Note: the PDK is modified. The flow below ran on IHP SG13G2 with a modified .lib file, in which the cells' delays, pin capacitances and power were randomly rescaled. The results are therefore not those of the original IHP SG13G2. The other PDK files (.lef, .gds, wire RC) are unchanged.

`config.mk`:
```
export PLATFORM = ihp-sg13g2
export DESIGN_NAME = mpc_cfg_ctrl
export DESIGN_NICKNAME = d
export VERILOG_FILES = /design/src/rtl/mpc_pkg.sv /design/src/rtl/mpc_wb_regs.sv /design/src/rtl/mpc_cfg_ctrl.sv
export SDC_FILE = /design/constraint.sdc
export NUM_CORES = 1
export LEC_CHECK = 0
export ABC_AREA = 1
export BUFFER_PORTS_ARGS = -buffer_cell sg13g2_buf_2
export CAP_MARGIN = 10
export CORE_AREA = 22 22 122 125
export CTS_BUF_LIST = sg13g2_buf_16
export DETAILED_ROUTE_END_ITERATION = 8
export DIE_AREA = 0 0 144 147
export LIB_FILES = /design/modified/sg13g2_stdcell_typ_1p20V_25C.lib
export PLACE_DENSITY = 0.86
export SLEW_MARGIN = 40
export SYNTH_ARGS = -nofsm -noshare
export SYNTH_HDL_FRONTEND = slang
export SYNTH_SLANG_ARGS = --single-unit
```
`constraint.sdc`:
```
create_clock -name wb_clk_i -period 3.35 [get_ports wb_clk_i]
set_input_delay 0.335 -clock wb_clk_i [delete_from_list [all_inputs] [get_ports wb_clk_i]]
set_output_delay 0.335 -clock wb_clk_i [all_outputs]
set_load 0.02 [all_outputs]
```
`src/rtl/mpc_pkg.sv`:
```
// Shared constants and types for the mpc configuration controller.
// Register map offsets, FSM state encoding and the configuration width used by mpc.
package mpc_pkg;

    localparam int CFG_W = 4;

    localparam logic [7:0] CTRL_OFS   = 8'h00;
    localparam logic [7:0] STATUS_OFS = 8'h04;
    localparam logic [7:0] HOLD_OFS   = 8'h08;

    typedef enum logic [1:0] {
        ST_IDLE,
        ST_QUIESCE,
        ST_SWAP,
        ST_SETTLE
    } cfg_state_e;

endpackage

```
`src/rtl/mpc_wb_regs.sv`:
```
// Wishbone slave for the config controller: window decode, ack, CTRL/STATUS/HOLD registers.
// Latency: registered ack one cycle after a hit; writes commit on the ack-setting edge.
// Backpressure: none; a hit is always acked, a decode miss is never acked.
module mpc_wb_regs
    import mpc_pkg::*;
#(
    parameter logic [31:0]      BASE_ADR     = 32'h3000_0000,
    parameter logic [CFG_W-1:0] RESET_CFG    = '0,
    parameter logic [7:0]       DEFAULT_HOLD = 8'd4
) (
    input  logic             clk,
    input  logic             rst_n,
    input  logic             wbs_stb_i,
    input  logic             wbs_cyc_i,
    input  logic             wbs_we_i,
    input  logic [3:0]       wbs_sel_i,
    input  logic [31:0]      wbs_dat_i,
    input  logic [31:0]      wbs_adr_i,
    output logic             wbs_ack_o,
    output logic [31:0]      wbs_dat_o,
    input  logic [CFG_W-1:0] configuration,
    input  logic             busy,
    input  logic [7:0]       switch_cnt,
    input  logic             pending_clr,
    output logic [CFG_W-1:0] req,
    output logic             pending,
    output logic [7:0]       hold
);

    logic        hit;
    logic        access;
    logic [7:0]  ofs;
    logic [31:0] rd_dat;
    logic        wb_unused;

    assign hit       = wbs_stb_i && wbs_cyc_i && (wbs_adr_i[31:8] == BASE_ADR[31:8]);
    assign access    = hit && !wbs_ack_o;
    assign ofs       = {wbs_adr_i[7:2], 2'b00};
    assign wb_unused = ^{wbs_sel_i[3:1], wbs_dat_i[31:8], wbs_adr_i[1:0]};

    always_comb begin
        rd_dat = '0;
        case (ofs)
            CTRL_OFS:   rd_dat = {28'd0, req};
            STATUS_OFS: rd_dat = {16'd0, switch_cnt, 2'b00, pending, busy, configuration};
            HOLD_OFS:   rd_dat = {24'd0, hold};
            default:    rd_dat = '0;
        endcase
    end

    always_ff @(posedge clk or negedge rst_n) begin
        if (!rst_n) begin
            wbs_ack_o <= 1'b0;
            wbs_dat_o <= '0;
            req       <= RESET_CFG;
            pending   <= 1'b0;
            hold      <= DEFAULT_HOLD;
        end else begin
            wbs_ack_o <= access;
            wbs_dat_o <= access ? rd_dat : '0;
            // A fresh CTRL write beats the FSM's consume so the newest request is never lost.
            if (access && wbs_we_i && wbs_sel_i[0] && ofs == CTRL_OFS) begin
                req     <= wbs_dat_i[CFG_W-1:0];
                pending <= 1'b1;
            end else if (pending_clr) begin
                pending <= 1'b0;
            end
            if (access && wbs_we_i && wbs_sel_i[0] && ofs == HOLD_OFS) begin
                hold <= wbs_dat_i[7:0];
            end
        end
    end

endmodule

```
`src/rtl/mpc_cfg_ctrl.sv`:
```
// Sequences configuration changes for mpc: hold IO, quiesce, swap, settle, release.
// Latency: io_hold rises one cycle after the CTRL commit; a switch holds IO for 2*HOLD+3 cycles.
// Backpressure: none; requests arriving mid-sequence coalesce into one follow-up switch.
module mpc_cfg_ctrl
    import mpc_pkg::*;
#(
    parameter logic [31:0]      BASE_ADR     = 32'h3000_0000,
    parameter logic [CFG_W-1:0] RESET_CFG    = '0,
    parameter logic [7:0]       DEFAULT_HOLD = 8'd4
) (
    input  logic             wb_clk_i,
    input  logic             wb_rst_ni,
    input  logic             wbs_stb_i,
    input  logic             wbs_cyc_i,
    input  logic             wbs_we_i,
    input  logic [3:0]       wbs_sel_i,
    input  logic [31:0]      wbs_dat_i,
    input  logic [31:0]      wbs_adr_i,
    output logic             wbs_ack_o,
    output logic [31:0]      wbs_dat_o,
    output logic [CFG_W-1:0] configuration,
    output logic             io_hold,
    output logic             cfg_busy
);

    cfg_state_e       state, state_nxt;
    logic [7:0]       cnt, cnt_nxt;
    logic [7:0]       switch_cnt, switch_cnt_nxt;
    logic [CFG_W-1:0] tgt, tgt_nxt;
    logic [CFG_W-1:0] cfg_nxt;
    logic [CFG_W-1:0] req;
    logic             pending;
    logic             pending_clr;
    logic [7:0]       hold;

    mpc_wb_regs #(
        .BASE_ADR     (BASE_ADR),
        .RESET_CFG    (RESET_CFG),
        .DEFAULT_HOLD (DEFAULT_HOLD)
    ) u_regs (
        .clk           (wb_clk_i),
        .rst_n         (wb_rst_ni),
        .wbs_stb_i     (wbs_stb_i),
        .wbs_cyc_i     (wbs_cyc_i),
        .wbs_we_i      (wbs_we_i),
        .wbs_sel_i     (wbs_sel_i),
        .wbs_dat_i     (wbs_dat_i),
        .wbs_adr_i     (wbs_adr_i),
        .wbs_ack_o     (wbs_ack_o),
        .wbs_dat_o     (wbs_dat_o),
        .configuration (configuration),
        .busy          (cfg_busy),
        .switch_cnt    (switch_cnt),
        .pending_clr   (pending_clr),
        .req           (req),
        .pending       (pending),
        .hold          (hold)
    );

    // Decoded from the async-reset state register so the hold drops the instant reset asserts.
    assign io_hold  = (state != ST_IDLE);
    assign cfg_busy = io_hold;

    always_ff @(posedge wb_clk_i or negedge wb_rst_ni) begin
        if (!wb_rst_ni) begin
            state         <= ST_IDLE;
            cnt           <= '0;
            switch_cnt    <= '0;
            tgt           <= RESET_CFG;
            configuration <= RESET_CFG;
        end else begin
            state         <= state_nxt;
            cnt           <= cnt_nxt;
            switch_cnt    <= switch_cnt_nxt;
            tgt           <= tgt_nxt;
            configuration <= cfg_nxt;
        end
    end

    always_comb begin
        state_nxt      = state;
        cnt_nxt        = cnt;
        switch_cnt_nxt = switch_cnt;
        tgt_nxt        = tgt;
        cfg_nxt        = configuration;
        pending_clr    = 1'b0;
        case (state)
            ST_IDLE: begin
                if (pending) begin
                    pending_clr = 1'b1;
                    if (req != configuration) begin
                        state_nxt = ST_QUIESCE;
                        tgt_nxt   = req;
                        cnt_nxt   = hold;
                    end
                end
            end
            ST_QUIESCE: begin
                if (cnt == 8'd0) state_nxt = ST_SWAP;
                else             cnt_nxt   = cnt - 8'd1;
            end
            ST_SWAP: begin
                cfg_nxt   = tgt;
                cnt_nxt   = hold;
                state_nxt = ST_SETTLE;
                if (switch_cnt != 8'hFF) switch_cnt_nxt = switch_cnt + 8'd1;
            end
            ST_SETTLE: begin
                if (cnt == 8'd0) state_nxt = ST_IDLE;
                else             cnt_nxt   = cnt - 8'd1;
            end
            default: state_nxt = ST_IDLE;
        endcase
    end

endmodule
```
`ihp-sg13g2_excerpts/config.mk`:
```
# From ihp-sg13g2/config.mk (excerpt)
# The design's config.mk overrides what is set with ?=.
export DONT_USE_CELLS += \
sg13g2_lgcp_1 \
sg13g2_sighold \
sg13g2_slgcp_1 \
sg13g2_dfrbp_2
export MIN_ROUTING_LAYER    ?= Metal2
export MAX_ROUTING_LAYER    ?= Metal5
```
`ihp-sg13g2_excerpts/tech.lef`:
```
# From ihp-sg13g2/lef/sg13g2_tech.lef (excerpt)
LAYER Metal1
  TYPE ROUTING ;
  DIRECTION HORIZONTAL ;
  PITCH 0.42 ;
  WIDTH 0.16 ;
END Metal1
LAYER Metal2
  TYPE ROUTING ;
  DIRECTION VERTICAL ;
  PITCH 0.48 ;
  WIDTH 0.20 ;
END Metal2
LAYER Metal3
  TYPE ROUTING ;
  DIRECTION HORIZONTAL ;
  PITCH 0.42 ;
  WIDTH 0.20 ;
END Metal3
LAYER Metal4
  TYPE ROUTING ;
  DIRECTION VERTICAL ;
  PITCH 0.48 ;
  WIDTH 0.20 ;
END Metal4
LAYER Metal5
  TYPE ROUTING ;
  DIRECTION HORIZONTAL ;
  PITCH 0.42 ;
  WIDTH 0.20 ;
END Metal5
# From ihp-sg13g2/lef/sg13g2_stdcell.lef (excerpt)
SITE CoreSite
  CLASS CORE ;
  SIZE 0.48 BY 3.78 ;
END CoreSite
```
`ihp-sg13g2_excerpts/setRC.tcl`:
```
# From ihp-sg13g2/setRC.tcl (excerpt)
# kohm/um and pF/um, for estimates until the routed wires are extracted.
set_layer_rc -layer Metal2 -resistance 2.53519E-03 -capacitance 1.69121E-04
set_layer_rc -layer Metal3 -resistance 1.54329E-03 -capacitance 1.82832E-04
set_layer_rc -layer Metal4 -resistance 6.31424E-04 -capacitance 1.66454E-04
set_layer_rc -layer Metal5 -resistance 6.84051E-04 -capacitance 8.57431E-05
set_wire_rc -signal -resistance 2.07259E-03 -capacitance 1.73072E-04
set_wire_rc -clock -resistance 2.48603E-03 -capacitance 1.44812E-04
```
`ihp-sg13g2_excerpts/modified/cells.lib`:
```
/* Modified .lib (not the original IHP SG13G2 values) */
/* Excerpt of the modified library that the flow read. Cells: for some kinds of gate, the type with
   the most instances after synthesis (run 1). It also covers part of the worst setup path after
   layout (run 1). Delay tables are given for some arcs of that path, cut to the rows and columns
   near its slews and loads. Further tables are examples, with their first few index points only.
   Other cells, attributes and tables are omitted. */
/* /design/modified/sg13g2_stdcell_typ_1p20V_25C.lib (modified) */
library (sg13g2_stdcell_typ_1p20V_25C) {
  delay_model : table_lookup;
  capacitive_load_unit (1,pf);
  leakage_power_unit : "1pW";
  time_unit : "1ns";
  voltage_unit : "1V";
  nom_voltage : 1.2;
  power_lut_template (POWER_7x7ds1) {
    variable_1 : input_transition_time;
    variable_2 : total_output_net_capacitance;
  }
  lu_table_template (TIMING_DELAY_7x7ds1) {
    variable_1 : input_net_transition;
    variable_2 : total_output_net_capacitance;
  }
  power_lut_template (passive_POWER_7x1ds1) {
    variable_1 : input_transition_time;
  }
  cell (sg13g2_a21oi_1) {
    area : 9.072;
    cell_leakage_power : 128.214;
    pin (Y) {
      direction : "output";
      function : "!((A1*A2)+B1)";
      timing () {
        related_pin : "A1";
        timing_sense : negative_unate;
        timing_type : combinational;
        cell_fall (TIMING_DELAY_7x7ds1) {
          index_1 ("0.0186, 0.0966");
          index_2 ("0.0234, 0.039");
          values ( \
            "0.179931, 0.265726", \
            "0.236225, 0.322794" \
          );
        }
      }
      internal_power () {
        related_pin : "B1";
        rise_power (POWER_7x7ds1) {
          index_1 ("0.0186, 0.0966");
          index_2 ("0.001, 0.0234");
          values ( \
            "0.00213864, 0.00256534", \
            "0.00208195, 0.00232801" \
          );
        }
      }
    }
    pin (A1) {
      direction : "input";
      capacitance : 0.00280295;
    }
    pin (A2) {
      direction : "input";
      capacitance : 0.00283603;
    }
    pin (B1) {
      direction : "input";
      capacitance : 0.00267681;
    }
  }
  cell (sg13g2_and2_1) {
    area : 9.072;
    cell_leakage_power : 136.234;
    pin (X) {
      direction : "output";
      function : "(A*B)";
      timing () {
        related_pin : "A";
        timing_sense : positive_unate;
        timing_type : combinational;
        cell_rise (TIMING_DELAY_7x7ds1) {
          index_1 ("0.174, 0.3294, 0.6408");
          index_2 ("0.001, 0.0234, 0.039");
          values ( \
            "0.148318, 0.235842, 0.29022", \
            "0.185338, 0.276479, 0.330553", \
            "0.234701, 0.334847, 0.38879" \
          );
        }
      }
    }
    pin (A) {
      direction : "input";
      capacitance : 0.00254256;
    }
    pin (B) {
      direction : "input";
      capacitance : 0.00253612;
    }
  }
  cell (sg13g2_buf_1) {
    area : 7.2576;
    cell_leakage_power : 215.118;
    pin (X) {
      direction : "output";
      function : "A";
      timing () {
        related_pin : "A";
        timing_sense : positive_unate;
        timing_type : combinational;
        cell_fall (TIMING_DELAY_7x7ds1) {
          index_1 ("0.174, 0.3294");
          index_2 ("0.001, 0.0234, 0.039, 0.0648");
          values ( \
            "0.131776, 0.20433, 0.248152, 0.320144", \
            "0.165906, 0.243236, 0.28694, 0.359011" \
          );
        }
      }
    }
    pin (A) {
      direction : "input";
      capacitance : 0.00208232;
    }
  }
  cell (sg13g2_dfrbpq_1) {
    area : 48.9888;
    cell_leakage_power : 786.195;
    pin (Q) {
      direction : "output";
      function : "IQ";
      timing () {
        related_pin : "CLK";
        timing_sense : non_unate;
        timing_type : rising_edge;
        cell_rise (TIMING_DELAY_7x7ds1) {
          index_1 ("0.0186, 0.0966, 0.174");
          index_2 ("0.001, 0.0234, 0.039");
          values ( \
            "0.223526, 0.316825, 0.378767", \
            "0.277253, 0.371374, 0.433482", \
            "0.313959, 0.407907, 0.47" \
          );
        }
      }
    }
    pin (CLK) {
      direction : "input";
      capacitance : 0.00276968;
      internal_power () {
        rise_power (passive_POWER_7x1ds1) {
          index_1 ("0.0186, 0.0966");
          values ( \
            "0.00817463, 0.00788877" \
          );
        }
      }
    }
    pin (D) {
      direction : "input";
      capacitance : 0.00141962;
    }
    pin (RESET_B) {
      direction : "input";
      capacitance : 0.00508666;
    }
    ff (IQ,IQN) {
      clear : "RESET_B'";
      clocked_on : "CLK";
      next_state : "D";
    }
  }
  cell (sg13g2_inv_1) {
    area : 5.4432;
    cell_leakage_power : 88.8345;
    pin (Y) {
      direction : "output";
      function : "!(A)";
      timing () {
        related_pin : "A";
        timing_sense : negative_unate;
        timing_type : combinational;
        cell_rise (TIMING_DELAY_7x7ds1) {
          index_1 ("0.0186, 0.0966");
          index_2 ("0.001, 0.0234, 0.039");
          values ( \
            "0.0287906, 0.118856, 0.179392", \
            "0.0557668, 0.178331, 0.241279" \
          );
        }
      }
      internal_power () {
        related_pin : "A";
        rise_power (POWER_7x7ds1) {
          index_1 ("0.0186, 0.0966");
          index_2 ("0.001, 0.0234, 0.039");
          values ( \
            "0.00160947, 0.00206968, 0.00206335", \
            "0.001609, 0.0018135, 0.00189476" \
          );
        }
      }
    }
    pin (A) {
      direction : "input";
      capacitance : 0.00369901;
    }
  }
  cell (sg13g2_mux2_1) {
    area : 18.144;
    cell_leakage_power : 344.875;
    pin (X) {
      direction : "output";
      function : "(!S*A0)+(S*A1)";
      timing () {
        related_pin : "A0";
        timing_sense : positive_unate;
        timing_type : combinational;
        cell_rise (TIMING_DELAY_7x7ds1) {
          index_1 ("0.0186, 0.0966");
          index_2 ("0.001, 0.0234, 0.039");
          values ( \
            "0.138417, 0.262146, 0.339918", \
            "0.200638, 0.32495, 0.402891" \
          );
        }
      }
    }
    pin (A0) {
      direction : "input";
      capacitance : 0.00367033;
    }
    pin (A1) {
      direction : "input";
      capacitance : 0.00380769;
    }
    pin (S) {
      direction : "input";
      capacitance : 0.00666641;
    }
  }
  cell (sg13g2_nand2_1) {
    area : 7.2576;
    cell_leakage_power : 120.243;
    pin (Y) {
      direction : "output";
      function : "!(A*B)";
    }
    pin (A) {
      direction : "input";
      capacitance : 0.00386715;
    }
    pin (B) {
      direction : "input";
      capacitance : 0.00399068;
    }
  }
  cell (sg13g2_nand3_1) {
    area : 9.072;
    pin (Y) {
      direction : "output";
      function : "!(A*B*C)";
      timing () {
        related_pin : "C";
        timing_sense : negative_unate;
        timing_type : combinational;
        cell_fall (TIMING_DELAY_7x7ds1) {
          index_1 ("0.0186, 0.0966");
          index_2 ("0.001, 0.0234, 0.039");
          values ( \
            "0.106873, 0.359999, 0.533778", \
            "0.15501, 0.418437, 0.593147" \
          );
        }
      }
    }
    pin (A) {
      direction : "input";
      capacitance : 0.00385889;
    }
    pin (B) {
      direction : "input";
      capacitance : 0.00403272;
    }
    pin (C) {
      direction : "input";
      capacitance : 0.00399209;
    }
  }
  cell (sg13g2_nor2_1) {
    area : 7.2576;
    cell_leakage_power : 87.8989;
    pin (Y) {
      direction : "output";
      function : "!(A+B)";
      timing () {
        related_pin : "A";
        timing_sense : negative_unate;
        timing_type : combinational;
        cell_rise (TIMING_DELAY_7x7ds1) {
          index_1 ("0.0186, 0.0966");
          index_2 ("0.001, 0.0234, 0.039");
          values ( \
            "0.0755062, 0.311251, 0.472853", \
            "0.118099, 0.367272, 0.529418" \
          );
        }
      }
    }
    pin (A) {
      direction : "input";
      capacitance : 0.00361841;
    }
    pin (B) {
      direction : "input";
      capacitance : 0.00347368;
    }
  }
  cell (sg13g2_o21ai_1) {
    area : 9.072;
    cell_leakage_power : 191.226;
    pin (Y) {
      direction : "output";
      function : "!((A1+A2)*B1)";
      timing () {
        related_pin : "A1";
        timing_sense : negative_unate;
        timing_type : combinational;
        cell_rise (TIMING_DELAY_7x7ds1) {
          index_1 ("0.0186, 0.0966");
          index_2 ("0.001, 0.0234");
          values ( \
            "0.12232, 0.409237", \
            "0.174487, 0.468539" \
          );
        }
      }
    }
    pin (A1) {
      direction : "input";
      capacitance : 0.00316926;
    }
    pin (A2) {
      direction : "input";
      capacitance : 0.00314016;
    }
    pin (B1) {
      direction : "input";
      capacitance : 0.00301705;
    }
  }
  cell (sg13g2_tielo) {
    area : 7.2576;
    cell_leakage_power : 72.31;
    pin (L_LO) {
      direction : "output";
      function : "0";
    }
  }
  cell (sg13g2_xnor2_1) {
    area : 14.5152;
    cell_leakage_power : 200.61;
    pin (Y) {
      direction : "output";
      function : "!(A^B)";
      timing () {
        related_pin : "A";
        timing_sense : non_unate;
        timing_type : combinational;
        cell_rise (TIMING_DELAY_7x7ds1) {
          index_1 ("0.0186, 0.0966, 0.174");
          index_2 ("0.001, 0.0234, 0.039");
          values ( \
            "0.0930173, 0.31877, 0.472553", \
            "0.140114, 0.373777, 0.528183", \
            "0.169371, 0.421288, 0.577028" \
          );
        }
      }
    }
    pin (A) {
      direction : "input";
      capacitance : 0.00702724;
    }
    pin (B) {
      direction : "input";
      capacitance : 0.00636039;
    }
  }
}
```
Results with the modified .lib:
After elaboration in Yosys (flattened, before gate mapping):

Cells that the tools add are included.

* multiplexer cells: 15
* $add $sub $neg: 2
* reductions and logical operators: 18
* eq/ne operators: 13

Operators by type and width (count)
* one-hot mux 16 bit (3 select lines): 1
* equality test 24 x 22 -> 1 bit (second input constant): 1
* 2-to-1 mux 8 bit: 3
* one-hot mux 8 bit (3 select lines): 1
* logical NOT 8 bit: 2
* 2-to-1 mux 16 bit: 1
* adder 8 x 1 -> 8 bit (second input constant): 1
* 2-to-1 mux 2 bit: 4
* inequality test 2 bit (second input constant): 4
* inequality test 8 bit (second input constant): 1
* one-hot mux 2 bit (4 select lines): 1
* subtractor 8 x 1 -> 8 bit (second input constant): 1
* logical AND 1 bit: 7
* equality test 6 x 1 -> 1 bit (second input constant): 1
* equality test 6 x 2 -> 1 bit (second input constant): 1
* AND reduction 3 bit: 2
* equality test 2 bit (second input constant): 2
* 2-to-1 mux 1 bit: 4
* inequality test 4 bit: 1
* AND reduction 4 bit: 1
* nonzero test 2 bit: 2
* equality test 2 x 1 -> 1 bit (second input constant): 1
* logical NOT 2 bit: 1
* inequality test 2 x 1 -> 1 bit (second input constant): 1
* 3 further kinds: 3

* flip-flop bits (word level): 72
* input bits: 73
* word-level logic and storage cells: 58
* output and inout port bits: 39

Logic depth before layout (Yosys ltp):

Gate-level depths: netlist (run 1).

* depth in word-level cells: 7
* mapped depth: 9
* gate-level depth less buffers: 9

Modules after synthesis:

From an unflattened synthesis (run 1), not the netlist that was laid out.

* cell total of the unflattened synthesis: 337
* area total of the unflattened synthesis: 5185.2 um2

By module, submodules not included
* mpc_wb_regs: cells an instance 172, area an instance 2737.7 um2, times used 1, sequential area each 1469.7 um2
* mpc_cfg_ctrl: cells an instance 165, area an instance 2447.5 um2, times used 1, sequential area each 1273.7 um2

Worst setup path after synthesis (run 1):

OpenSTA, ideal clock, no wires.

* kind: reg2reg
* from: register configuration[2]
* to: register cnt[5]
* buffers on the path: 0
* slack: 1.538 ns
* setup time: 0.185 ns
* data required time: 3.165 ns
* period minus slack after synthesis: 1.812 ns
* cell stages (with the launch flop): 9
* arrival time: 1.628 ns
* cell sequence: dfrbpq_1 -> xor2_1 -> nor2_2 -> a21oi_2 -> nor2_2 -> inv_2 -> nor2_2 -> inv_2 -> a21oi_2

* longest elaborated chain between the ends: 3

Ends and longest elaborated chain
* start, declared: RTL line mpc_cfg_ctrl.sv:21 `output logic [CFG_W-1:0] configuration,`
* start signal, assigned: RTL line mpc_cfg_ctrl.sv:76 `configuration <= cfg_nxt;`
* inequality test 4 bit: RTL line mpc_cfg_ctrl.sv:91 `if (req != configuration) begin`
* inequality test 2 bit (no source line)
* AND reduction 3 bit (no source line)
* end signal, assigned: RTL line mpc_cfg_ctrl.sv:73 `cnt <= cnt_nxt;`
* end, declared: RTL line mpc_cfg_ctrl.sv:27 `logic [7:0] cnt, cnt_nxt;`

No other way between the ends.
A chain may end at the register's enable or synchronous reset.

Worst setup path after layout (run 1):

* from: register switch_cnt[2]
* to: register switch_cnt[1]

* longest elaborated chain between the ends: 2

Ends and longest elaborated chain
* start, declared: RTL line mpc_cfg_ctrl.sv:28 `logic [7:0] switch_cnt, switch_cnt_nxt;`
* start signal, assigned: RTL line mpc_cfg_ctrl.sv:74 `switch_cnt <= switch_cnt_nxt;`
* inequality test 8 bit: RTL line mpc_cfg_ctrl.sv:106 `if (switch_cnt != 8'hFF) switch_cnt_nxt = switch_cnt + 8'd1;`
* AND reduction 2 bit (no source line)

No other way between the ends.

Cells and area after synthesis (run 1), for the excerpt's cell types:

Cells by type
* a21oi_1: count 64, total area 580.6 um2
* inv_1: count 64, total area 348.4 um2
* dfrbpq_1: count 56, total area 2743.4 um2
* nor2_1: count 35, total area 254.0 um2
* buf_1: count 22, total area 159.7 um2
* and2_1: count 19, total area 172.4 um2
* nand2_1: count 16, total area 116.1 um2
* xnor2_1: count 6, total area 87.1 um2
* mux2_1: count 3, total area 54.4 um2
* nand3_1: count 2, total area 18.1 um2
* o21ai_1: count 2, total area 18.1 um2
* tielo: count 1, total area 7.3 um2
* types not in the excerpt (15): count 62, total area 738.2 um2
* all cells: count 352, total area 5297.8 um2

Slew, load and delay along the final worst setup path (run 1):

Extracted parasitics: loads include the wires, and delays are computed at the effective capacitance, not at the whole load.

* kind: reg2reg
* launch clock arrival: 0.2017 ns

Arcs
* dfrbpq_1: arc CLK -> Q, edges rise -> rise, wire delay to the input 0.0000 ns, slew at the input 0.0292 ns, load capacitance 0.0141 pF, cell delay 0.2852 ns, arrival at the output 0.4870 ns
* nand3_1: arc C -> Y, edges rise -> fall, wire delay to the input 0.0001 ns, slew at the input 0.0938 ns, load capacitance 0.0188 pF, cell delay 0.3626 ns, arrival at the output 0.8497 ns
* nor3_2: arc C -> Y, edges fall -> rise, wire delay to the input 0.0003 ns, slew at the input 0.3360 ns, load capacitance 0.0157 pF, cell delay 0.3433 ns, arrival at the output 1.1933 ns
* and2_1: arc A -> X, edges rise -> rise, wire delay to the input 0.0002 ns, slew at the input 0.3032 ns, load capacitance 0.0118 pF, cell delay 0.2228 ns, arrival at the output 1.4162 ns
* a21oi_1: arc A1 -> Y, edges rise -> fall, wire delay to the input 0.0001 ns, slew at the input 0.0814 ns, load capacitance 0.0268 pF, cell delay 0.2441 ns, arrival at the output 1.6604 ns
* buf_1: arc A -> X, edges fall -> fall, wire delay to the input 0.0004 ns, slew at the input 0.2281 ns, load capacitance 0.0241 pF, cell delay 0.2197 ns, arrival at the output 1.8805 ns
* and2_1: arc A -> X, edges fall -> fall, wire delay to the input 0.0001 ns, slew at the input 0.1036 ns, load capacitance 0.0097 pF, cell delay 0.1416 ns, arrival at the output 2.0222 ns
* nor2_1: arc A -> Y, edges fall -> rise, wire delay to the input 0.0001 ns, slew at the input 0.0516 ns, load capacitance 0.0038 pF, cell delay 0.1242 ns, arrival at the output 2.1466 ns

* arrival time: 2.1466 ns
* data required time: 3.3510 ns
* slack: 1.2044 ns

Results with the modified .lib:
==> out/qor.json, run 1 <==
{
  "dp.cells": {"value": 424},
  "synth.cell_area": {"value": 5298, "unit": "µm²"},
  "yosys_warns": {"value": 1},
  "dieArea": {"value": 21170, "unit": "µm²"},
  "post_detailed_route_via_to_cell_ratio": {"value": 5.672},
  "timing.critical_path.mode_cell": {"value": "sg13g2_and2_1"},
  "number_of_global_route_vias_before_repair": {"value": 2552},
  "startpoint_type": {"value": "flop"},
  "drtAntennaViolNets": {"value": 0},
  "crit_arrival": {"value": 2.15, "unit": "ns"},
  "die_y_extent": {"value": 147, "unit": "µm"},
  "fin_worst_skew": {"value": 0.001996, "unit": "ns"},
  "netlist.area_leader.share": {"value": 51.78, "unit": "%"},
  "run_status": {"value": "completed"},
  "worst_path_max_delay_cell": {"value": "sg13g2_nand3_1"},
  "finalHoldViolCount": {"value": 0},
  "gp_congestion": {"value": 0.6074},
  "chipWidth": {"value": 144, "unit": "µm"},
  "cts_tree": {"value": "built"},
  "cts-buffers-inserted": {"value": 9},
  "dpl-instance-area": {"value": 5922, "unit": "µm²"},
  "number_of_primary_i_o_pins": {"value": 112},
  "clk_path_buf_depth": {"value": 2},
  "cp_cell_sequence": {"value": "nand3_1 > nor3_2 > and2_1 > a21oi_1 > buf_1 > and2_1 > nor2_1"},
  "drive_gt1_share": {"value": 22.86, "unit": "%"},
  "grt_first_pass_wirelength": {"value": 16.70, "unit": "mm"},
  "initial_drc_count": {"value": 160},
  "rr_worst_depth": {"value": 7},
  "globalRouteOverflowTotal": {"value": 0},
  "maximum_number_of_pins_on_one_net_before_global_route_repair": {"value": 9},
  "synth_cell_types": {"value": 27},
  "synthDominantAreaCellType": {"value": "sg13g2_dfrbpq_1"},
  "finalHoldWorstSlack": {"value": 0.3897, "unit": "ns"},
  "synthCells": {"value": 352},
  "drt-metal2-wl": {"value": 5.839, "unit": "mm"},
  "timing.fmax": {"value": 0.4661, "unit": "GHz"},
  "clock_latency": {"value": 0.20, "unit": "ns"},
  "hold_path.class": {"value": "input port to flop"},
  "n_fill_cell": {"value": 515},
  "metal4_routed_wirelength": {"value": 276, "unit": "µm"},
  "synth.top_cells.by_area": {"value": "sg13g2_dfrbpq_1 52%, sg13g2_a21oi_1 11%, sg13g2_inv_1 6.6%, sg13g2_nor2_1 4.8%, sg13g2_and2_1 3.3%"},
  "port_buffers": {"value": 66},
  "worst_slew_pin_slew": {"value": 0.5437, "unit": "ns"},
  "tapcell.inserted": {"value": 0},
  "final_max_slew_viol_count": {"value": 0},
  "drtPass1Iterations": {"value": 4},
  "floorplan.initialDensity": {"value": 51.99, "unit": "%"},
  "fin_setup_tns": {"value": 0, "unit": "ns"},
  "power.density": {"value": 217.1, "unit": "nW/µm²"},
  "cp.depth": {"value": 7},
  "period_share": {"value": 64.05, "unit": "%"},
  "synth_ff_type": {"value": "sg13g2_dfrbpq_1"},
  "setup_buffers_after_cts": {"value": 0},
  "min_path_cells": {"value": 3},
  "setup_viol_count_final": {"value": 0},
  "irDropWorstVdd": {"value": 3.043, "unit": "mV"},
  "num_antenna_cells": {"value": 0},
  "timing.critical_path.slowest_cell_delay": {"value": 0.36, "unit": "ns"},
  "worstPathBufferInverterCount": {"value": 1},
  "drv_fanout": {"value": 0},
  "crit_required": {"value": 3.35, "unit": "ns"},
  "num_vias": {"value": 2456},
  "finalCoreUtilization": {"value": 62.13, "unit": "%"},
  "cts.root.buffer_cell": {"value": "sg13g2_buf_16"},
  "num-nets-final": {"value": 508},
  "drt_drc_violations_left": {"value": 0},
  "cap_violations": {"value": 0},
  "fp-row-count": {"value": 27},
  "clock_sinks": {"value": 56},
  "worst_path_dominant_cell_family": {"value": "simple AND/OR/NAND/NOR gates"},
  "synth-seq-area-share": {"value": 51.78, "unit": "%"},
  "synth.ff_latch_count": {"value": 56},
  "core_region_area": {"value": 10190, "unit": "µm²"},
  "critPathCaptureType": {"value": "flop"},
  "synthToLayoutAreaGrowth": {"value": 19.49, "unit": "%"},
  "syn_area_per_cell": {"value": 15.05, "unit": "µm²"},
  "cts_repair_resize_count": {"value": 0},
  "routed_wire_length_per_instance": {"value": 24.66, "unit": "µm"},
  "detailedPlacementHpwl": {"value": 8.477, "unit": "mm"},
  "crit_type": {"value": "flop to flop"},
  "static-leakage-power": {"value": 377.0, "unit": "nW"},
  "fin_cells": {"value": 433},
  "detailroute.wirelength.metal3": {"value": 4.562, "unit": "mm"},
  "setup_repair_after_global_routing_missed_its_margin": {"value": "false"},
  "cts-htree-levels": {"value": 3},
  "cts.reportedPaths.clkPinSlew": {"value": 0.03, "unit": "ns"},
  "detail_route.wirelength": {"value": 10.68, "unit": "mm"},
  "combined_global_route_utilization_of_all_metal_layers": {"value": 7.014, "unit": "%"},
  "crit_fanout": {"value": 7},
  "post_cts_hold_buffers": {"value": 0},
  "finalWorstPathRequiredPeriod": {"value": 2.146, "unit": "ns"},
  "layout.cell_area.non_filler": {"value": 6330, "unit": "µm²"},
  "grt_antenna_before_repair": {"value": 0},
  "slew_headroom": {"value": 78.32, "unit": "%"}
}
-- state kept, by name (all words and copies together) (netlist names) --
name,count
u_regs.wbs_dat_o,16
cnt,8
switch_cnt,8
u_regs.hold,8
configuration,4
tgt,4
u_regs.req,4
state,2
u_regs.pending,1
u_regs.wbs_ack_o,1
-- per-stage QoR --
step           power (mW)  setup slack [ns]
6_report            1.375             1.204
5_1_grt             1.429             1.017
4_1_cts             1.378             1.222
3_5_place_dp       0.9399             1.093
3_3_place_gp       0.9281             1.228
2_1_floorplan      0.8851             1.538
-- where the power goes --
part	internal, mW	switching [mW]
sequential	0.692	0.0213
combinational	0.0731	0.161
clock	0.249	0.177
-- cells in the mapped netlist, types with 3 or more instances --
master and instances:
sg13g2_dfrbpq_1 56, sg13g2_nor4_1 5, sg13g2_nor2_1 35, sg13g2_buf_1 22, sg13g2_mux2_1 3, sg13g2_and3_1 7
sg13g2_nor3_2 6, sg13g2_a21oi_2 4, sg13g2_a22oi_1 7, sg13g2_nor3_1 11, sg13g2_a21oi_1 64, sg13g2_xnor2_1 6
sg13g2_inv_1 64, sg13g2_nand2_1 16, sg13g2_nor2_2 6, sg13g2_and2_1 19, sg13g2_inv_2 4
-- tightest hold or removal path, cell delays in order --
cell,delay (ns)
sg13g2_buf_2,0.07
sg13g2_a21oi_1,0.09
sg13g2_inv_1,0.04
-- placed cells by master, fill, tap and decap left out, types with 3 or more instances in the layout --
| cell | count |
|---|---|
| sg13g2_a21oi_1 | 64 |
| sg13g2_a21oi_2 | 4 |
| sg13g2_a22oi_1 | 7 |
| sg13g2_and2_1 | 19 |
| sg13g2_and3_1 | 7 |
| sg13g2_buf_1 | 17 |
| sg13g2_buf_16 | 9 |
| sg13g2_buf_2 | 66 |
| sg13g2_dfrbpq_1 | 56 |
| sg13g2_inv_1 | 64 |
| sg13g2_inv_2 | 4 |
| sg13g2_mux2_1 | 3 |
| sg13g2_nand2_1 | 16 |
| sg13g2_nor2_1 | 35 |
| sg13g2_nor2_2 | 6 |
| sg13g2_nor3_1 | 11 |
| sg13g2_nor3_2 | 6 |
| sg13g2_nor4_1 | 5 |
| sg13g2_tielo | 16 |
| sg13g2_xnor2_1 | 6 |
-- routing by layer --
layer   vias to the layer above  GRT usage (%)  part of all wire [%]
Metal5                        -              0                     0
Metal3                       56          10.58                    43
Metal1                     1309              -                     -
Metal2                     1091          18.39                    55
Metal4                        0         0.1777                   2.6
-- final timing paths --
check                              start             end  slack, ns
min in group asynchronous      wb_rst_ni   switch_cnt[7]       0.46
max reg2reg                switch_cnt[2]   switch_cnt[1]       1.20
min                         wbs_dat_i[5]  u_regs.hold[5]       0.39
max                        switch_cnt[2]   switch_cnt[1]       1.20
min reg2reg                switch_cnt[6]   switch_cnt[6]       0.45
max in group asynchronous      wb_rst_ni          tgt[1]       1.98
-- logic make-up after synthesis --
group / synth area share, %
AND/OR/NAND/NOR: 19.62
buffers and inverters: 11.03
AO/OA/AOI/OAI: 13.83
flip-flops: 51.78
XOR/XNOR: 2.192
multiplexers: 1.404
other: 0.1370
-- area by class of cell --
| type | instances | area (µm²) | share of cell area, % |
|---|---|---|---|
| Sequential cell | 56 | 2743 | 43.34 |
| Clock buffer | 9 | 408.2 | 6.449 |
| Timing Repair Buffer | 83 | 722.1 | 11.41 |
| Tie cell | 16 | 116.1 | 1.834 |
| Inverter | 68 | 377.4 | 5.962 |
| Multi-Input combinational cell | 201 | 1963 | 31.01 |
No activity file was read; power rests on OpenSTA's default activity.
==> run 2, diff against run 1 <==
--- a/config.mk
+++ b/config.mk
@@ -5,15 +5,15 @@
 export SDC_FILE = /design/constraint.sdc
 export NUM_CORES = 1
 export LEC_CHECK = 0
-export ABC_AREA = 1
+export ABC_AREA = 0
 export BUFFER_PORTS_ARGS = -buffer_cell sg13g2_buf_2
 export CAP_MARGIN = 10
-export CORE_AREA = 22 22 122 125
+export CORE_AREA = 22 22 128 131
 export CTS_BUF_LIST = sg13g2_buf_16
 export DETAILED_ROUTE_END_ITERATION = 8
-export DIE_AREA = 0 0 144 147
+export DIE_AREA = 0 0 150 153
 export LIB_FILES = /design/modified/sg13g2_stdcell_typ_1p20V_25C.lib
-export PLACE_DENSITY = 0.86
+export PLACE_DENSITY = 0.77
 export SLEW_MARGIN = 40
 export SYNTH_ARGS = -nofsm -noshare
 export SYNTH_HDL_FRONTEND = slang
==> constraint.sdc (replaced) <==
create_clock -name wb_clk_i -period 1.7 [get_ports wb_clk_i]
set_input_delay 0.17 -clock wb_clk_i [delete_from_list [all_inputs] [get_ports wb_clk_i]]
set_output_delay 0.17 -clock wb_clk_i [all_outputs]
set_load 0.02 [all_outputs]
Results with the modified .lib:
==> out/qor.json, run 2 <==
{
  "largest_reg_flops": {"value": 16, "change": "unchanged"},
  "crit_type": {"value": "input port to flop"},
  "synth_ff_type": {"value": "sg13g2_dfrbpq_1"},
  "fin_setup_tns": {"value": -7.458, "unit": "ns", "change": "-7.458 ns"},
  "static-leakage-power": {"value": 443.5, "unit": "nW", "change": "+18%"},
  "drtPass1Iterations": {"value": 4, "change": "unchanged"},
  "num_antenna_cells": {"value": 0, "change": "unchanged"},
  "period_share": {"value": 119.3, "unit": "%"},
  "cts-htree-levels": {"value": 3, "change": "unchanged"},
  "synthDominantAreaCellType": {"value": "sg13g2_dfrbpq_1"},
  "largest_register": {"value": "u_regs.wbs_dat_o"},
  "synth.cell_area": {"value": 4897, "unit": "µm²", "change": "-7.6%"},
  "worst_path_dominant_cell_family": {"value": "simple AND/OR/NAND/NOR gates"},
  "synth.ff_latch_count": {"value": 56, "change": "unchanged"},
  "drive_gt1_share": {"value": 29.44, "unit": "%", "change": "+6.6 points"},
  "number_of_primary_i_o_pins": {"value": 112, "change": "unchanged"},
  "startpoint_type": {"value": "input port"},
  "clock_latency": {"value": 0.21, "unit": "ns", "change": "about the same"},
  "cts_tree": {"value": "built"},
  "dp.cells": {"value": 396, "change": "-6.6%"},
  "number_of_global_route_vias_before_repair": {"value": 2392, "change": "-6.3%"},
  "worstPathBufferInverterCount": {"value": 2, "change": "+1"},
  "most_frequent_cells_after_synthesis": {"value": "56 x sg13g2_dfrbpq_1, 26 x sg13g2_buf_1, 26 x sg13g2_mux2_1, 26 x sg13g2_nor2_1"},
  "setup_repair_after_global_routing_missed_its_margin": {"value": "true"},
  "timing.critical_path.slowest_cell_delay": {"value": 0.37, "unit": "ns", "change": "about the same"},
  "globalRouteOverflowTotal": {"value": 0, "change": "unchanged"},
  "irDropWorstVdd": {"value": 4.769, "unit": "mV", "change": "+57%"},
  "multi_input_area": {"value": 1994, "unit": "µm²", "change": "+1.6%"},
  "yosys_warns": {"value": 1, "change": "unchanged"},
  "most_common_cell_after_layout_fill_and_taps_aside": {"value": "sg13g2_buf_2"},
  "grt_first_pass_wirelength": {"value": 16.24, "unit": "mm", "change": "-2.7%"},
  "setup_viol_count_final": {"value": 39, "change": "+39"},
  "routed_wire_length_per_instance": {"value": 26.06, "unit": "µm", "change": "+5.7%"},
  "port_buffers": {"value": 66, "change": "unchanged"},
  "chipWidth": {"value": 150, "unit": "µm", "change": "+4.2%"},
  "synthCells": {"value": 268, "change": "-24%"},
  "crit_fanout": {"value": 8, "change": "+1"},
  "die_y_extent": {"value": 153, "unit": "µm", "change": "+4.1%"},
  "initial_drc_count": {"value": 153, "change": "-4.4%"},
  "synthToLayoutAreaGrowth": {"value": 39.53, "unit": "%"},
  "cts.reportedPaths.clkPinSlew": {"value": 0.03, "unit": "ns", "change": "about the same"},
  "fin_cells": {"value": 428, "change": "-1.2%"},
  "synth_cell_types": {"value": 26, "change": "-3.7%"},
  "num_vias": {"value": 2394, "change": "-2.5%"},
  "finalCoreUtilization": {"value": 61.14, "unit": "%", "change": "-0.99 points"},
  "detail_route.wirelength": {"value": 11.15, "unit": "mm", "change": "+4.4%"},
  "metal4_routed_wirelength": {"value": 317, "unit": "µm", "change": "+15%"},
  "fp-row-count": {"value": 28, "change": "+3.7%"},
  "core_region_area": {"value": 11180, "unit": "µm²", "change": "+9.7%"},
  "gp_congestion": {"value": 0.5960, "change": "-1.9%"},
  "worst_slack": {"value": -0.3280, "unit": "ns", "change": "-1.532 ns"},
  "clk_path_buf_depth": {"value": 2, "change": "unchanged"},
  "finalHoldViolCount": {"value": 0, "change": "unchanged"},
  "clock_sinks": {"value": 56, "change": "unchanged"},
  "fin_worst_skew": {"value": 0.004971, "unit": "ns", "change": "+0.002975 ns"},
  "cts-buffers-inserted": {"value": 9, "change": "unchanged"},
  "grt_antenna_before_repair": {"value": 0, "change": "unchanged"},
  "netlist.area_leader.share": {"value": 56.02, "unit": "%", "change": "+4.2 points"},
  "failing_checks": {"value": "setup timing"},
  "worst_path_max_delay_cell": {"value": "sg13g2_nor4_2"},
  "syn_area_per_cell": {"value": 18.27, "unit": "µm²", "change": "+21%"},
  "power.density": {"value": 389.2, "unit": "nW/µm²", "change": "+79%"},
  "drt_drc_violations_left": {"value": 0, "change": "unchanged"},
  "floorplan.initialDensity": {"value": 43.81, "unit": "%", "change": "-8.2 points"},
  "n_fill_cell": {"value": 554, "change": "+7.6%"},
  "detailedPlacementHpwl": {"value": 8.444, "unit": "mm", "change": "-0.39%"},
  "rr_worst_depth": {"value": 6, "change": "-1"},
  "maximum_number_of_pins_on_one_net_before_global_route_repair": {"value": 9, "change": "unchanged"},
  "critPathCaptureType": {"value": "flop"},
  "dieArea": {"value": 22950, "unit": "µm²", "change": "+8.4%"},
  "cts.root.buffer_cell": {"value": "sg13g2_buf_16"},
  "slew_headroom": {"value": 87.95, "unit": "%", "change": "+9.6 points"},
  "drt-metal2-wl": {"value": 5.853, "unit": "mm", "change": "+0.24%"},
  "synthMostInstantiatedCell": {"value": "sg13g2_dfrbpq_1"},
  "layout.cells.most_common_list": {"value": "74 x sg13g2_buf_2, 69 x sg13g2_buf_1, 46 x sg13g2_dfrbpq_1"},
  "drv_fanout": {"value": 0, "change": "unchanged"},
  "r2r_setup_slack": {"value": -0.29, "unit": "ns", "change": "-1.49 ns"},
  "finalHoldWorstSlack": {"value": 0.2685, "unit": "ns", "change": "-0.1212 ns"},
  "area.sequential": {"value": 2762, "unit": "µm²", "change": "+0.66%"},
  "dpl-instance-area": {"value": 6042, "unit": "µm²", "change": "+2.0%"},
  "detailroute.wirelength.metal3": {"value": 4.984, "unit": "mm", "change": "+9.3%"},
  "drtAntennaViolNets": {"value": 0, "change": "unchanged"},
  "num-nets-final": {"value": 496, "change": "-2.4%"},
  "cp_cell_sequence": {"value": "buf_16 > nor4_2 > nand4_1 > nor4_2 > nand4_1 > buf_4 > mux2_1"},
  "synth.top_cells.by_area": {"value": "sg13g2_dfrbpq_1 56%, sg13g2_mux2_1 9.6%, sg13g2_buf_1 3.9%, sg13g2_nor2_1 3.9%, sg13g2_and2_1 3.3%"},
  "worst_slew_pin_slew": {"value": 0.3023, "unit": "ns", "change": "-0.2414 ns"},
  "timing.fmax": {"value": 0.4931, "unit": "GHz"},
  "post_cts_hold_buffers": {"value": 0, "change": "unchanged"},
  "place_worst_setup_slack": {"value": -0.5301, "unit": "ns", "change": "-1.623 ns"},
  "hold_path.class": {"value": "input port to async pin"},
  "layout.cell_area.non_filler": {"value": 6833, "unit": "µm²", "change": "+7.9%"},
  "tapcell.inserted": {"value": 0, "change": "unchanged"},
  "fin_total_pwr": {"value": 2.659, "unit": "mW", "change": "+93%"},
  "run_status": {"value": "complete, but fails checks"},
  "finalWorstPathRequiredPeriod": {"value": 2.028, "unit": "ns"},
  "post_detailed_route_via_to_cell_ratio": {"value": 5.593, "change": "-1.4%"},
  "combined_global_route_utilization_of_all_metal_layers": {"value": 6.461, "unit": "%", "change": "-0.55 points"},
  "final_max_slew_viol_count": {"value": 0, "change": "unchanged"},
  "rr_startpoint": {"value": "u_regs.wbs_ack_o"},
  "synth-seq-area-share": {"value": 56.02, "unit": "%", "change": "+4.2 points"},
  "cap_violations": {"value": 0, "change": "unchanged"},
  "crit_required": {"value": 1.72, "unit": "ns", "change": "-1.63 ns"},
  "worstReg2RegEnd": {"value": "u_regs.hold[4]"},
  "crit_arrival": {"value": 2.05, "unit": "ns", "change": "-0.10 ns"}
}
## run 2: per-layer routing
metal | track usage (%) | vias to the layer above | part of all wire, %
Metal1 | - | 1250 | -
Metal3 | 10.06 | 72 | 45
Metal2 | 16.46 | 1072 | 52
Metal4 | 0 | 0 | 2.8
Metal5 | 0 | - | 0
## run 2: cell families after synthesis
kind of cell	after synthesis	synth area share [%]
flip-flops	56	56.02
multiplexers	26	9.634
XOR/XNOR	9	2.668
other	1	0.1482
AO/OA/AOI/OAI	26	5.478
buffers and inverters	38	5.187
AND/OR/NAND/NOR	112	20.86
## run 2: power breakdown
group	internal (mW)	switching (mW)	total (mW)
clock network	0.505	0.376	0.881
logic	0.159	0.263	0.422
registers	1.34	0.0144	1.36
## run 2: timing repair
action	4_1_cts	5_1_grt
resized for setup	17	15
setup buffers	11	5
setup endpoints to repair	45	48
pin swaps	12	17
## run 2: how the worst max path moves through the flow
stage	from	to	slack (ns)	cells past startpoint
floorplan	wbs_adr_i[8]	u_regs.req[0]	-0.87	5
global placement	wbs_adr_i[8]	u_regs.hold[6]	-0.44	7
detailed placement	wbs_adr_i[8]	u_regs.hold[4]	-0.53	7
CTS	wbs_adr_i[8]	u_regs.hold[2]	-0.35	7
global route	wbs_adr_i[8]	u_regs.hold[4]	-0.46	7
finish	wbs_adr_i[8]	u_regs.hold[4]	-0.33	7
## run 2: layout make-up
| type | count | area share, % |
|---|---|---|
| sequential | 56 | 40.41 |
| multi-input combinational | 173 | 29.18 |
| timing repair buffer | 155 | 21.22 |
| clock buffer | 9 | 5.975 |
| tie | 16 | 1.699 |
| inverter | 12 | 0.9559 |
| clock inverter | 7 | 0.5576 |
==> run 3, diff against run 2 <==
--- a/config.mk
+++ b/config.mk
@@ -8,12 +8,12 @@
 export ABC_AREA = 0
 export BUFFER_PORTS_ARGS = -buffer_cell sg13g2_buf_2
 export CAP_MARGIN = 10
-export CORE_AREA = 22 22 128 131
+export CORE_AREA = 22 22 119 122
 export CTS_BUF_LIST = sg13g2_buf_16
 export DETAILED_ROUTE_END_ITERATION = 8
-export DIE_AREA = 0 0 150 153
+export DIE_AREA = 0 0 141 144
 export LIB_FILES = /design/modified/sg13g2_stdcell_typ_1p20V_25C.lib
-export PLACE_DENSITY = 0.77
+export PLACE_DENSITY = 0.86
 export SLEW_MARGIN = 40
 export SYNTH_ARGS = -nofsm -noshare
 export SYNTH_HDL_FRONTEND = slang
==> constraint.sdc (replaced) <==
create_clock -name wb_clk_i -period 2.57 [get_ports wb_clk_i]
set_input_delay 0.1285 -clock wb_clk_i [delete_from_list [all_inputs] [get_ports wb_clk_i]]
set_output_delay 0.1285 -clock wb_clk_i [all_outputs]
set_load 0.02 [all_outputs]
Results with the modified .lib:
==> out/qor.json, run 3 (synthesis results as in run 2) <==
{
  "critPathCaptureType": {"value": "flop"},
  "grt_antenna_before_repair": {"value": 0, "change": "unchanged"},
  "fin_setup_tns": {"value": 0, "unit": "ns", "change": "+7.458 ns"},
  "number_of_primary_i_o_pins": {"value": 112, "change": "unchanged"},
  "maximum_number_of_pins_on_one_net_before_global_route_repair": {"value": 9, "change": "unchanged"},
  "cts.root.buffer_cell": {"value": "sg13g2_buf_16"},
  "number_of_global_route_vias_before_repair": {"value": 2102, "change": "-12%"},
  "initial_drc_count": {"value": 150, "change": "-2.0%"},
  "timing.fmax": {"value": 0.4179, "unit": "GHz"},
  "finalHoldViolCount": {"value": 0, "change": "unchanged"},
  "drive_gt1_share": {"value": 22.16, "unit": "%", "change": "-7.3 points"},
  "setup_buffers_after_cts": {"value": 0, "change": "-11"},
  "setup_viol_count_final": {"value": 0, "change": "-100%"},
  "final_max_slew_viol_count": {"value": 0, "change": "unchanged"},
  "crit_fanout": {"value": 4, "change": "-4"},
  "floorplan.initialDensity": {"value": 51.65, "unit": "%", "change": "+7.8 points"},
  "drt-metal2-wl": {"value": 5.849, "unit": "mm", "change": "about the same"},
  "largest_register": {"value": "u_regs.wbs_dat_o"},
  "fin_total_pwr": {"value": 1.681, "unit": "mW", "change": "-37%"},
  "maxUsedRoutingLayer": {"value": "Metal5"},
  "crit_type": {"value": "flop to flop"},
  "cap_violations": {"value": 0, "change": "unchanged"},
  "worst_slew_pin_slew": {"value": 0.6176, "unit": "ns", "change": "+0.3153 ns"},
  "die_y_extent": {"value": 144, "unit": "µm", "change": "-5.9%"},
  "gp_congestion": {"value": 0.5249, "change": "-12%"},
  "chipWidth": {"value": 141, "unit": "µm", "change": "-6.0%"},
  "detailedPlacementHpwl": {"value": 8.042, "unit": "mm", "change": "-4.8%"},
  "crit_arrival": {"value": 2.40, "unit": "ns", "change": "+0.35 ns"},
  "r2r_setup_slack": {"value": 0.18, "unit": "ns", "change": "+0.47 ns"},
  "clk_path_buf_depth": {"value": 2, "change": "unchanged"},
  "drtAntennaViolNets": {"value": 0, "change": "unchanged"},
  "finalWorstPathRequiredPeriod": {"value": 2.393, "unit": "ns"},
  "port_buffers": {"value": 66, "change": "unchanged"},
  "tapcell.inserted": {"value": 0, "change": "unchanged"},
  "setup_repair_after_global_routing_missed_its_margin": {"value": "false"},
  "hold_start": {"value": "wbs_dat_i[5]"},
  "core_region_area": {"value": 9482, "unit": "µm²", "change": "-15%"},
  "drv_fanout": {"value": 0, "change": "unchanged"},
  "layout.cells.most_common_list": {"value": "66 x sg13g2_buf_2, 56 x sg13g2_dfrbpq_1, 26 x sg13g2_nor2_1, 26 x sg13g2_mux2_1, 20 x sg13g2_buf_1"},
  "post_cts_hold_buffers": {"value": 0, "change": "unchanged"},
  "detailroute.wirelength.metal3": {"value": 3.593, "unit": "mm", "change": "-28%"},
  "cts-buffers-inserted": {"value": 9, "change": "unchanged"},
  "fin_worst_skew": {"value": 0.002146, "unit": "ns", "change": "-0.002825 ns"},
  "crit_required": {"value": 2.58, "unit": "ns", "change": "+0.86 ns"},
  "n_fill_cell": {"value": 452, "change": "-18%"},
  "startpoint_type": {"value": "flop"},
  "num-nets-final": {"value": 427, "change": "-14%"},
  "rr_startpoint": {"value": "u_regs.req[3]"},
  "dieArea": {"value": 20300, "unit": "µm²", "change": "-12%"},
  "static-leakage-power": {"value": 354.6, "unit": "nW", "change": "-20%"},
  "hold_path.class": {"value": "input port to flop"},
  "synthToLayoutAreaGrowth": {"value": 21.90, "unit": "%"},
  "cts.reportedPaths.clkPinSlew": {"value": 0.03, "unit": "ns", "change": "about the same"},
  "post_detailed_route_via_to_cell_ratio": {"value": 6.063, "change": "+8.4%"},
  "period_share": {"value": 93.10, "unit": "%"},
  "power.density": {"value": 281.5, "unit": "nW/µm²", "change": "-28%"},
  "fp-row-count": {"value": 26, "change": "-7.1%"},
  "metal4_routed_wirelength": {"value": 551, "unit": "µm", "change": "+74%"},
  "routed_wire_length_per_instance": {"value": 28.45, "unit": "µm", "change": "+9.2%"},
  "slew_headroom": {"value": 75.37, "unit": "%", "change": "-13 points"},
  "run_status": {"value": "completed"},
  "largest_reg_flops": {"value": 16, "change": "unchanged"},
  "globalRouteOverflowTotal": {"value": 0, "change": "unchanged"},
  "combined_global_route_utilization_of_all_metal_layers": {"value": 6.789, "unit": "%", "change": "+0.33 points"},
  "cts_tree": {"value": "built"},
  "clock_sinks": {"value": 56, "change": "unchanged"},
  "worst_slack": {"value": 0.1773, "unit": "ns", "change": "+0.5053 ns"},
  "grt_first_pass_wirelength": {"value": 14.90, "unit": "mm", "change": "-8.3%"},
  "place_worst_setup_slack": {"value": 0.1336, "unit": "ns", "change": "+0.6636 ns"},
  "cts_repair_resize_count": {"value": 0, "change": "-17"},
  "num_vias": {"value": 2134, "change": "-11%"},
  "detail_route.wirelength": {"value": 10.02, "unit": "mm", "change": "-10%"},
  "cts-htree-levels": {"value": 3, "change": "unchanged"},
  "crit_path_start": {"value": "u_regs.req[3]"},
  "num_antenna_cells": {"value": 0, "change": "unchanged"},
  "clock_latency": {"value": 0.20, "unit": "ns", "change": "about the same"},
  "drt_drc_violations_left": {"value": 0, "change": "unchanged"},
  "most_common_cell_after_layout_fill_and_taps_aside": {"value": "sg13g2_buf_2"},
  "drtPass1Iterations": {"value": 4, "change": "unchanged"},
  "irDropWorstVdd": {"value": 2.184, "unit": "mV", "change": "-54%"}
}
## run 3: cell types whose count changed in the layout (fill, tap and decap cells not counted), moves of 7 or more
cell / before / now
sg13g2_buf_1: 69 / 20
sg13g2_dfrbpq_1: 46 / 56
sg13g2_dfrbpq_2: 10 / 0
sg13g2_buf_2: 74 / 66
sg13g2_buf_8: 8 / 0
sg13g2_inv_1: 19 / 12
## run 3: cell type report
class / instances / area, µm² / share of cell area (%)
clock buffers: 9 / 408.2 / 6.839
inverters: 12 / 65.32 / 1.094
multi-input cells: 173 / 1892 / 31.70
flip-flops and latches: 56 / 2743 / 45.96
tie cells: 16 / 116.1 / 1.945
repair buffers: 86 / 743.9 / 12.46
## run 3: report_power, final
| group | internal [mW] | switching [mW] |
|---|---|---|
| sequential | 0.887 | 0.00856 |
| combinational | 0.0784 | 0.155 |
| clock | 0.325 | 0.226 |
| total | 1.29 | 0.390 |
## run 3: per-layer routing
layer | up-vias | GRT usage (%)
Metal1 | 1105 | -
Metal2 | 948 | 19.66
Metal3 | 79 | 8.733
Metal4 | 2 | 0
Metal5 | - | 0
## run 3: critical path: stages (launching register included)
cell and delay, ns:
sg13g2_dfrbpq_1 0.34, sg13g2_xnor2_1 0.29, sg13g2_nand4_1 0.45, sg13g2_nand2_1 0.31
sg13g2_or2_1 0.40, sg13g2_mux2_1 0.42
## run 3: worst paths after layout
check / end / cells after the start
worst min register to register: u_regs.wbs_dat_o[9] / 1
worst max-delay path: tgt[3] / 5
min in group asynchronous: cnt[3] / 1
worst min-delay path: u_regs.hold[5] / 2
worst max register to register: tgt[3] / 5
max in group asynchronous: u_regs.wbs_dat_o[15] / 4
## run 3: through the flow
stage | hold slack (ns) | cell area (µm²) | utilization [%] | cells
after CTS | 0.2144 | 5969 | 62.95 | 352
after global routing | 0.2239 | 5969 | 62.95 | 352
after floorplan | 0.2672 | 5006 | - | 283
final | 0.2322 | 5969 | 62.95 | 352
after global placement | 0.4030 | 5561 | 58.65 | 343
after detailed placement | 0.4057 | 5561 | 58.65 | 343
